$ cat src/rtl/demux4_tdm.sv
// demux4_tdm: 4-slot TDM frame demultiplexer with atomic shadow update; optional err_cnt via DEMUX4_TDM_ERR_CNT_EN
module demux4_tdm #(
    parameter int W = 8
) (
    input  logic           clk,
    input  logic           rst_n,
    input  logic           in_valid,
    input  logic           in_sof,
    input  logic [W-1:0]   in_data,
    output logic [4*W-1:0] y,
    output logic           y_valid,
    output logic [1:0]     s,
`ifdef DEMUX4_TDM_ERR_CNT_EN
    output logic [7:0]     err_cnt,
`endif
    output logic           slot_err
);
    typedef enum logic {HUNT, COLLECT} state_t;
    state_t state_q, state_d;
    logic [1:0] s_q, s_d;
    logic [W-1:0] sh0_q, sh0_d, sh1_q, sh1_d, sh2_q, sh2_d;
    logic [4*W-1:0] y_q, y_d;
    logic y_valid_q, y_valid_d, slot_err_q, slot_err_d;
    always_comb begin
        state_d = state_q;
        s_d = s_q;
        sh0_d = sh0_q;
        sh1_d = sh1_q;
        sh2_d = sh2_q;
        y_d = y_q;
        y_valid_d = 1'b0;
        slot_err_d = 1'b0;
        if (in_valid && in_sof) begin
            slot_err_d = state_q == COLLECT;
            sh0_d = in_data;
            s_d = 2'd1;
            state_d = COLLECT;
        end else if (in_valid && state_q == COLLECT) begin
            sh1_d = s_q == 2'd1 ? in_data : sh1_q;
            sh2_d = s_q == 2'd2 ? in_data : sh2_q;
            // slot index wraps 3 -> 0 as the frame completes
            s_d = s_q + 2'd1;
            if (s_q == 2'd3) begin
                y_d = {in_data, sh2_q, sh1_q, sh0_q};
                y_valid_d = 1'b1;
                state_d = HUNT;
            end
        end
    end
    always_ff @(posedge clk) begin
        if (!rst_n) begin
            state_q <= HUNT;
            s_q <= '0;
            sh0_q <= '0;
            sh1_q <= '0;
            sh2_q <= '0;
            y_q <= '0;
            y_valid_q <= 1'b0;
            slot_err_q <= 1'b0;
        end else begin
            state_q <= state_d;
            s_q <= s_d;
            sh0_q <= sh0_d;
            sh1_q <= sh1_d;
            sh2_q <= sh2_d;
            y_q <= y_d;
            y_valid_q <= y_valid_d;
            slot_err_q <= slot_err_d;
        end
    end
    assign y = y_q;
    assign y_valid = y_valid_q;
    assign s = s_q;
    assign slot_err = slot_err_q;
`ifdef DEMUX4_TDM_ERR_CNT_EN
    logic [7:0] err_cnt_q, err_cnt_d;
    always_comb err_cnt_d = err_cnt_q + 8'(slot_err_d && err_cnt_q != 8'hff);
    always_ff @(posedge clk) begin
        if (!rst_n) err_cnt_q <= '0;
        else err_cnt_q <= err_cnt_d;
    end
    assign err_cnt = err_cnt_q;
`endif
endmodule

$ cat config.mk
export PLATFORM = ihp-sg13g2
export DESIGN_NAME = demux4_tdm
export DESIGN_NICKNAME = d
export VERILOG_FILES = /design/src/rtl/demux4_tdm.sv
export SDC_FILE = /design/constraint.sdc
export NUM_CORES = 1
export LEC_CHECK = 0
export ABC_AREA = 1
export BUFFER_PORTS_ARGS = -buffer_cell sg13g2_buf_2
export CORE_ASPECT_RATIO = 1.4
export CORE_MARGIN = 17
export CORE_UTILIZATION = 57
export DETAILED_ROUTE_END_ITERATION = 7
export PLACE_DENSITY = 0.82
export SETUP_SLACK_MARGIN = 0.2
export SLEW_MARGIN = 20
export SYNTH_ARGS = -nofsm -noshare
export SYNTH_HDL_FRONTEND = slang
export SYNTH_SLANG_ARGS = --single-unit
$ cat constraint.sdc
create_clock -name clk -period 1 [get_ports clk]
set_input_delay 0 -clock clk [delete_from_list [all_inputs] [get_ports clk]]
set_output_delay 0 -clock clk [all_outputs]
set_load 0.01 [all_outputs]
==> results.py, run 1 <==
metrics = {
    "synthesis": {
        "synth_area_per_cell_sq_um": 16.3,
        "synth-seq-cells": 61,
        "ys_warn_count": 1,
        "synth_most_common_cell": "nand2_1",
        "synth_top_area_share_pct": 53.0,
        "synthTopCellsByCount": "nand2_1, dfrbpq_1, nand3_1",
        "yosys-top-cells-area": "dfrbpq_1, nand2_1, nand3_1, nand2b_2, nor2b_2",
        "ys_types": 19,
        "synth_cells": 346,
        "syn-cell-area_sq_mm": 0.00564,
        "seq_area_frac_synth_pct": 53.0,
        "synthFlopType": "dfrbpq_1",
        "synth_area_leader_cell": "dfrbpq_1",
    },
    "worst_hold_path": {
        "worst_hold_startpoint": "in_valid",
        "whs_path_depth": 5,
        "min_path_type": "in -> reg",
    },
    "power_and_ir_drop": {
        "p_total_mw": 5.68,
        "seqPwrFrac_pct": 58.9,
        "clockPowerShare_pct": 36.6,
        "pwr-share-comb_pct": 4.5,
        "p_switching_uw": 900,
        "p_int_mw": 4.78,
        "p_leak_nw": 179,
        "vdd_ir_drop_max_v": 0.0131,
        "power_density_mw_per_mm2": 733,
        "switching_share_pct": 15.8,
    },
    "grt": {
        "grt_max_degree": 17,
        "grt_pass1_vias": 2693,
        "track_usage_pct": 8.61,
        "grt_pass1_wl_microns": 16900,
        "overflow": 0,
        "antenna_found_initial": 0,
    },
    "sta": {
        "tightest_slew_ns": 0.193,
        "fmax_ghz": 1.01,
        "timing.final.crit_share_pct": 98.6,
        "final_hold_viol_count": 0,
        "finalSetupViolations": 0,
        "drv_fanout": 1,
        "fin_crit_ns": 0.986,
        "maxSlewViolCount": 0,
        "slew_headroom_pct": 92.3,
        "grt_setup_unrepaired": "true",
        "skew_ns": 0.00607,
        "hold_ws_ns": 0.0710,
    },
    "worst_setup_path": {
        "start_kind": "flip-flop",
        "end_kind": "flip-flop",
        "crit_fanout": 5,
        "cp.arrival_ns": 1.20,
        "critPathLaunch": "state_q",
        "worstSetupPathType": "reg -> reg",
        "r2r_start": "state_q",
        "worst_r2r_path_depth": 8,
        "required_ns": 1.21,
    },
    "place": {
        "gp_congestion": 0.482,
        "port_buffers": 47,
        "hpwlAfterDp_microns": 7290,
    },
    "clocking": {
        "path_clk_slew_ns": 0.03,
        "tritoncts": "built",
        "htreeDepth": 4,
        "numCtsBuffers": 17,
        "cts_sinks": 61,
        "cts-root-buf": "buf_4",
        "cts_max_path_buffers": 2,
        "clk-insertion-delay-late_ns": 0.34,
    },
    "route": {
        "viasPerCell": 5.02,
        "dr.pass1.iters": 4,
        "route.detailed.drc": 0,
        "wirelength_microns": 10900,
        "wl_per_cell_microns": 20.6,
        "vias": 2652,
        "drt_iter0_drc": 177,
        "ant_nets": 0,
    },
    "floorplan": {
        "ios": 48,
        "core_area_sq_mm": 0.00947,
        "dieWidth_microns": 118,
        "n_tap_cell": 0,
        "start_util_pct": 59.6,
        "die_area_sq_mm": 0.0179,
        "die_h_microns": 152,
        "num_rows": 30,
    },
    "run_status": {
        "violations": "max-fanout violations",
        "status": "finished with violations",
    },
    "final_layout": {
        "final_core_util_pct": 81.8,
        "drive_above_1_share_pct": 33.5,
        "syn_to_final_growth_pct": 37.4,
        "fin_nets": 527,
        "diodes": 0,
    },
    "job": {
        "max_cap_viol_count": 0,
    },
}
-- what timing repair did --
| action | CTS | global route |
|---|---|---|
| setup buffers | 5 | 10 |
| setup endpoints to repair | 49 | 58 |
| hold buffers | 11 | 0 |
| pin swaps | 1 | 2 |
| gates resized for setup | 33 | 21 |
| hold endpoints to repair | 22 | 0 |
-- layout make-up --
class,count,area [sq um]
Sequential cell,61,2990
Multi-Input combinational cell,228,2290
Fill cell,341,1720
Timing Repair Buffer,108,1320
Clock buffer,29,479
Tie cell,61,443
Inverter,38,209
Clock inverter,3,16.3
-- sequential cells by signal, summed over array words and instances, names as in the netlist --
signal and cells:
sh1_q 8, sh0_q 8, s 2, slot_err 1
y_valid 1, y 32, state_q 1, sh2_q 8
-- metal layers --
| metal | vias to the layer above | part of all wire, % | wire length [microns] | GRT usage [%] |
|---|---|---|---|---|
| Metal5 | - | 0 | 0 | 0 |
| Metal4 | 0 | 7.0 | 764 | 0.258 |
| Metal3 | 101 | 35 | 3810 | 11.2 |
| Metal2 | 1145 | 58 | 6310 | 24.5 |
| Metal1 | 1406 | - | - | - |
-- logic make-up (layout without fill, tap and decap cells) --
logic type	Yosys count	in the layout	synth area share (%)
buffers and inverters	56	178	7.69
flip-flops	61	61	53.0
other	1	61	0.129
XOR/XNOR	1	1	0.257
AND/OR/NAND/NOR	216	216	37.2
AO/OA/AOI/OAI	11	11	1.77
-- worst max-delay path, stage by stage (launching register included) --
cell      delay (ns)
dfrbpq_1        0.20
nand2_2         0.06
nor2b_2         0.07
buf_2           0.12
buf_8           0.09
nand2_2         0.08
buf_8           0.11
nand2_2         0.03
nor2b_2         0.10
-- worst paths after layout --
path,end,slack (ns)
worst max-delay path,sh2_q[3],0.01
worst min-delay path,s[0],0.07
worst max register to register,sh2_q[3],0.01
worst min register to register,sh0_q[7],0.31
-- cells in the final DEF, fill, tap and decap left out --
cell	n
a21oi_1	2
nor2b_1	13
nor2_2	2
nand2b_2	29
dfrbpq_2	1
dlygate4sd3_1	11
dfrbpq_1	60
nand2_2	19
nand2_1	61
buf_4	5
buf_16	4
xnor2_1	1
o21ai_1	9
tiehi	61
buf_8	26
inv_2	1
nand2b_1	3
nor3_1	1
nor2_1	3
buf_2	53
nand3_1	48
buf_1	38
inv_1	40
nor2b_2	37
-- power by group through the flow --
stage	clock [mW]	combinational (mW)	sequential [mW]
after detailed placement	0	0.194	3.38
final	2.08	0.255	3.35
after CTS	2.11	0.233	3.34
after global placement	0	0.191	3.38
after floorplan	0	0.136	3.38
after global routing	2.24	0.285	3.34
-- stage by stage --
stage	cell area, sq um	cells	setup slack [ns]	setup TNS [ns]
after floorplan	6080	406	0.141	0
after global placement	6570	470	0.0317	0
after detailed placement	6570	470	0.00876	0
after CTS	7540	518	0.0560	0
after global routing	7750	528	-0.0237	-0.134
final	7750	528	0.0140	0
(Power assumes the default switching activity.)
==> run 2, diff against run 1 <==
--- a/config.mk
+++ b/config.mk
@@ -11,7 +11,7 @@
 export CORE_MARGIN = 17
 export CORE_UTILIZATION = 57
 export DETAILED_ROUTE_END_ITERATION = 7
-export PLACE_DENSITY = 0.82
+export PLACE_DENSITY = 0.9
 export SETUP_SLACK_MARGIN = 0.2
 export SLEW_MARGIN = 20
 export SYNTH_ARGS = -nofsm -noshare
==> run 2 against run 1 <==
The run ends with max-fanout violations, negative setup slack unresolved; wire length up 15%; clock skew about the same; global-route usage up 0.39 points; flip-flop and latch count unchanged; total power up 0.64%; worst hold slack better by 0.019 ns; via count up 13%; combinational power up 12%; utilization up 0.69 points; critical endpoint is now y[27].
==> results.py, run 2 (synthesis gave the netlist of run 1 again) <==
metrics = {
    "sta": {
        "fin_crit_ns": 1.04,
        "timing.final.crit_share_pct": 104,
        "hold_ws_ns": 0.0904,
        "finalSetupViolations": 7,
        "maxSlewViolCount": 0,
        "drv_fanout": 1,
        "final_hold_viol_count": 0,
        "fmax_ghz": 0.965,
        "grt_setup_unrepaired": "true",
        "fin_tns_setup_ns": -0.112,
        "slew_headroom_pct": 92.3,
        "tightest_slew_ns": 0.193,
        "worst_slack_ns": -0.0360,
        "skew_ns": 0.00593,
    },
    "worst_hold_path": {
        "min_path_type": "in -> reg",
        "whs_path_depth": 5,
    },
    "route": {
        "wl_per_cell_microns": 23.4,
        "ant_nets": 0,
        "drt_iter0_drc": 407,
        "route.detailed.drc": 0,
        "viasPerCell": 5.59,
        "wl_metal4_microns": 1230,
        "vias": 2989,
        "route.metal3.wl_microns": 4530,
        "metal2Wirelength_microns": 6730,
        "dr.pass1.iters": 5,
        "wirelength_microns": 12500,
    },
    "place": {
        "port_buffers": 47,
        "place_inst": 470,
        "pre_cts_slack_ns": 0.0486,
        "place_area_sq_mm": 0.00664,
        "gp_congestion": 0.502,
        "hpwlAfterDp_microns": 7310,
    },
    "clocking": {
        "cts_max_path_buffers": 2,
        "htreeDepth": 4,
        "cts_sinks": 61,
        "cts-root-buf": "buf_4",
        "clk-insertion-delay-late_ns": 0.33,
        "numCtsBuffers": 17,
        "path_clk_slew_ns": 0.03,
        "tritoncts": "built",
    },
    "final_layout": {
        "finish.instance_area_sq_mm": 0.00781,
        "instances_no_fill": 535,
        "final_core_util_pct": 82.5,
        "multiInputGateArea_sq_mm": 0.00233,
        "fill_cells": 311,
        "seq_area_sq_mm": 0.00299,
        "drive_above_1_share_pct": 36.3,
        "diodes": 0,
        "layout_common_cells": "tiehi, dfrbpq_1, buf_2",
        "syn_to_final_growth_pct": 38.5,
        "fin_nets": 534,
        "largest_reg_flops": 32,
        "final_common_cell": "tiehi",
    },
    "worst_setup_path": {
        "path_depth": 7,
        "critPathMaxStageDelay_ns": 0.20,
        "cp_top_family": "simple AND/OR/NAND/NOR gates",
        "worst_r2r_path_depth": 7,
        "worstPathCellList": "nand2_2 > nor2b_2 > nand2_2 > buf_8 > buf_8 > nand2b_1 > nor2b_2",
        "crit_fanout": 5,
        "critPathBufInv": 2,
        "required_ns": 1.20,
        "end_kind": "flip-flop",
        "start_kind": "flip-flop",
        "worstSetupPathType": "reg -> reg",
        "cpMaxStageDelayCell": "dfrbpq_2",
        "cp.arrival_ns": 1.24,
    },
    "grt": {
        "track_usage_pct": 9.00,
        "grt_max_degree": 17,
        "grt_pass1_wl_microns": 17800,
        "antenna_found_initial": 0,
        "overflow": 0,
        "grt_pass1_vias": 2802,
    },
    "power_and_ir_drop": {
        "power_density_mw_per_mm2": 732,
        "p_leak_nw": 183,
        "switching_share_pct": 16.2,
        "vdd_ir_drop_max_v": 0.00760,
        "pwr-share-comb_pct": 5.0,
        "clockPowerShare_pct": 36.5,
        "seqPwrFrac_pct": 58.6,
        "p_int_mw": 4.79,
        "p_total_mw": 5.72,
        "p_switching_uw": 925,
    },
    "floorplan": {
        "num_rows": 30,
        "start_util_pct": 59.6,
        "core_area_sq_mm": 0.00947,
        "dieWidth_microns": 118,
        "ios": 48,
        "die_area_sq_mm": 0.0179,
        "n_tap_cell": 0,
        "die_h_microns": 152,
    },
    "run_status": {
        "status": "finished with violations",
        "violations": "max-fanout violations, negative setup slack",
    },
    "job": {
        "max_cap_viol_count": 0,
    },
}
run 2: cell types whose count changed in the layout (fill, tap and decap cells not counted), moves of 2 or more:
cell,previous run,this run
buf_16,4,1
buf_2,53,58
buf_8,26,30
nand2_1,61,57
nand2_2,19,23
nor2_1,3,1
nor2_2,2,4
nor2b_1,13,11
nor2b_2,37,39
run 2: final cells by class:
type	instances	share of cell area, %
flip-flops and latches	61	38.3
multi-input cells	228	29.8
repair buffers	115	17.2
clock buffers	29	6.13
tie cells	61	5.67
inverters	38	2.69
clock inverters	3	0.209
run 2: worst paths after layout:
kind / startpoint / endpoint / slack (ns)
worst min register to register: sh0_q[2] / sh0_q[2] / 0.33
worst max register to register: state_q / y[27] / -0.04
worst min-delay path: rst_n / y[15] / 0.09
worst max-delay path: state_q / y[27] / -0.04
run 2: layer usage:
metal / GRT usage [%] / vias to the layer above / part of all wire, %
Metal5: 0 / - / 0.20
Metal4: 0.232 / 6 / 9.8
Metal3: 11.8 / 222 / 36
Metal2: 25.5 / 1341 / 54
Metal1: - / 1420 / -
run 2: what timing repair did:
item,4_1_cts,5_1_grt
setup buffers,14,6
pin swaps,3,4
setup endpoints to repair,49,60
gates resized for setup,20,38
hold buffers,13,0
hold endpoints to repair,22,0
run 2: worst register-to-register path, stage delays in order, from the launching register on:
cell	delay (ns)
dfrbpq_2	0.20
nand2_2	0.07
nor2b_2	0.15
nand2_2	0.13
buf_8	0.11
buf_8	0.08
nand2b_1	0.05
nor2b_2	0.12
run 2: power groups by stage:
stage / Sequential (mW) / Clock [mW] / Combinational [mW]
2_1_floorplan: 3.38 / 0 / 0.136
3_3_place_gp: 3.38 / 0 / 0.191
3_5_place_dp: 3.38 / 0 / 0.196
4_1_cts: 3.35 / 2.09 / 0.239
5_1_grt: 3.35 / 2.23 / 0.309
6_report: 3.35 / 2.09 / 0.285
==> run 3, diff against run 2 <==
--- a/config.mk
+++ b/config.mk
@@ -5,11 +5,10 @@
 export SDC_FILE = /design/constraint.sdc
 export NUM_CORES = 1
 export LEC_CHECK = 0
-export ABC_AREA = 1
 export BUFFER_PORTS_ARGS = -buffer_cell sg13g2_buf_2
 export CORE_ASPECT_RATIO = 1.4
 export CORE_MARGIN = 17
-export CORE_UTILIZATION = 57
+export CORE_UTILIZATION = 56
 export DETAILED_ROUTE_END_ITERATION = 7
 export PLACE_DENSITY = 0.9
 export SETUP_SLACK_MARGIN = 0.2
==> constraint.sdc (replaced) <==
create_clock -name clk -period 1.11 [get_ports clk]
set_input_delay 0 -clock clk [delete_from_list [all_inputs] [get_ports clk]]
set_output_delay 0 -clock clk [all_outputs]
set_load 0.01 [all_outputs]
==> run 3 against run 2 <==
The flow finishes with violations (max-fanout violations); area after synthesis shrank 11%; maximum frequency increased by 2.8%; sequential share of layout area grew 4.8 points; clock-buffer cell count unchanged; utilization fell by 2.5 points; flip-flop and latch count unchanged; largest power group unchanged.
==> results.py, run 3 <==
metrics = {
    "worst_setup_path": {
        "cpMaxStageDelayCell": "dfrbpq_2",
        "cpMostUsedCell": "buf_8",
        "critPathBufInv": 2,
        "crit_fanout": 5,
        "cp_top_family": "simple AND/OR/NAND/NOR gates",
        "start_kind": "flip-flop",
        "required_ns": 1.32,
        "end_kind": "flip-flop",
        "worstPathCellList": "nand3b_1 > nor2_2 > buf_8 > buf_8 > mux2_1",
        "cp.arrival_ns": 1.22,
        "critPathMaxStageDelay_ns": 0.19,
        "worstSetupPathType": "reg -> reg",
    },
    "place": {
        "place_inst": 354,
        "place_area_sq_mm": 0.00595,
        "gp_congestion": 0.490,
        "port_buffers": 47,
        "hpwlAfterDp_microns": 6470,
    },
    "synthesis": {
        "synth_area_leader_cell": "dfrbpq_1",
        "ys_types": 19,
        "synth_area_per_cell_sq_um": 21.2,
        "synthTopCellsByCount": "and2_1, dfrbpq_1, mux2_1",
        "synth_top_area_share_pct": 59.6,
        "seq_area_frac_synth_pct": 59.6,
        "synth_most_common_cell": "and2_1",
        "synth_compound_area_share_pct": 2.82,
        "synth_cells": 236,
        "yosys.area_share.xor_xnor_pct": 0,
        "ys_warn_count": 1,
        "synthSimpleGateAreaFrac_pct": 16.5,
        "synthMuxAreaShare_pct": 17.4,
        "synth-seq-cells": 61,
        "yosys-top-cells-area": "dfrbpq_1, mux2_1, and2_1, a21oi_1, buf_1",
        "synth_comb_area_leader": "multiplexers",
        "syn-cell-area_sq_mm": 0.00501,
        "synthFlopType": "dfrbpq_1",
    },
    "final_layout": {
        "finish.instance_area_sq_mm": 0.00694,
        "final_common_cell": "and2_1",
        "diodes": 0,
        "seq_area_sq_mm": 0.00299,
        "fill_cells": 316,
        "largest_reg_flops": 32,
        "fin_nets": 410,
        "drive_above_1_share_pct": 20.2,
        "multiInputGateArea_sq_mm": 0.00185,
        "layout_common_cells": "and2_1, tiehi, dfrbpq_1",
        "instances_no_fill": 411,
        "syn_to_final_growth_pct": 38.6,
    },
    "sta": {
        "skew_ns": 0.00441,
        "timing.final.crit_share_pct": 90.8,
        "fin_crit_ns": 1.01,
        "drv_fanout": 1,
        "fmax_ghz": 0.993,
        "maxSlewViolCount": 0,
        "finalSetupViolations": 0,
        "final_hold_viol_count": 0,
        "grt_setup_unrepaired": "true",
        "tightest_slew_ns": 0.192,
        "slew_headroom_pct": 92.3,
        "fin_tns_setup_ns": 0,
    },
    "run_status": {
        "status": "finished with violations",
        "violations": "max-fanout violations",
    },
    "power_and_ir_drop": {
        "power_density_mw_per_mm2": 730,
        "vdd_ir_drop_max_v": 0.00665,
        "p_leak_nw": 169,
        "p_total_mw": 5.07,
    },
    "grt": {
        "grt_pass1_wl_microns": 15500,
        "grt_max_degree": 17,
        "antenna_found_initial": 0,
        "grt_pass1_vias": 2287,
        "track_usage_pct": 8.63,
        "overflow": 0,
    },
    "route": {
        "wl_per_cell_microns": 24.3,
        "route.detailed.drc": 0,
        "viasPerCell": 5.19,
        "vias": 2133,
        "route.metal3.wl_microns": 3540,
        "dr.pass1.iters": 4,
        "drt_iter0_drc": 125,
        "metal2Wirelength_microns": 6200,
        "wl_metal4_microns": 266,
        "wirelength_microns": 10000,
        "ant_nets": 0,
    },
    "floorplan": {
        "num_rows": 29,
        "ios": 48,
        "die_area_sq_mm": 0.0166,
        "die_h_microns": 146,
        "dieWidth_microns": 114,
        "start_util_pct": 57.7,
        "core_area_sq_mm": 0.00868,
        "n_tap_cell": 0,
    },
    "clocking": {
        "tritoncts": "built",
        "path_clk_slew_ns": 0.03,
        "clk-insertion-delay-late_ns": 0.33,
        "cts_max_path_buffers": 2,
        "numCtsBuffers": 17,
        "htreeDepth": 4,
        "cts-root-buf": "buf_4",
        "cts_sinks": 61,
    },
    "worst_hold_path": {
        "min_path_type": "in -> reg",
    },
    "job": {
        "max_cap_viol_count": 0,
    },
}
[run 3: cell count changes in the layout (fill, tap and decap cells not counted), sizes merged, moves of 31 or more]
| cell | delta |
|---|---|
| nand2b | -31 |
| nand2 | -70 |
| inv | -33 |
| nand3 | -40 |
| and2 | +64 |
| mux2 | +48 |
| nor2b | -48 |
[run 3: worst reg2reg max path, stage delays in order (launching register included)]
cell	delay, ns
dfrbpq_2	0.19
nand3b_1	0.18
nor2_2	0.15
buf_8	0.12
buf_8	0.08
mux2_1	0.16
[run 3: layout make-up]
type	instances	share of cell area, %
clock inverter	3	0.235
tie	61	6.38
inverter	5	0.392
sequential	61	43.1
clock buffer	29	6.90
timing repair buffer	97	16.4
multi-input combinational	155	26.6
[run 3: power breakdown]
group / switching, mW / total [mW] / internal, mW
combinational: 0.106 / 0.181 / 0.0754
clock: 0.669 / 1.88 / 1.21
sequential: 0.00908 / 3.01 / 3.00
[run 3: through the flow]
step	hold WS [ns]	setup slack, ns	utilization [%]
final	0.0503	0.103	80.0
after detailed placement	0.186	0.0533	68.5
after floorplan	0.109	0.112	-
after global routing	0.0504	0.0605	80.0
after CTS	0.0259	0.158	79.1
after global placement	0.186	0.0850	68.5
[run 3: per-layer routing]
layer,share of wire (%),up-vias,global-route usage [%]
Metal1,-,1113,-
Metal2,62,961,24.3
Metal3,35,59,11.3
Metal4,2.7,0,0.220
Metal5,0,-,0
[run 3: final timing paths]
kind	slack, ns	cells past startpoint	start	end
setup / recovery	0.10	5	state_q	y[9]
hold / removal	0.05	4	in_valid	sh0_q[0]
setup reg to reg	0.10	5	state_q	y[9]
hold reg to reg	0.31	2	sh0_q[0]	sh0_q[0]
[run 3: repair_timing]
item / 4_1_cts / 5_1_grt
setup endpoints to repair: 46 / 48
hold endpoints to repair: 28 / 0
setup buffers: 6 / 2
pin swaps: 2 / 1
hold buffers: 17 / 0
gates resized for setup: 15 / 5
[run 3: logic make-up after synthesis]
group                  after synthesis
and+or+nand+nor                     92
DFF                                 61
muxes                               48
buffers and inverters               19
AOI/OAI and AO/OA                   15
other                                1
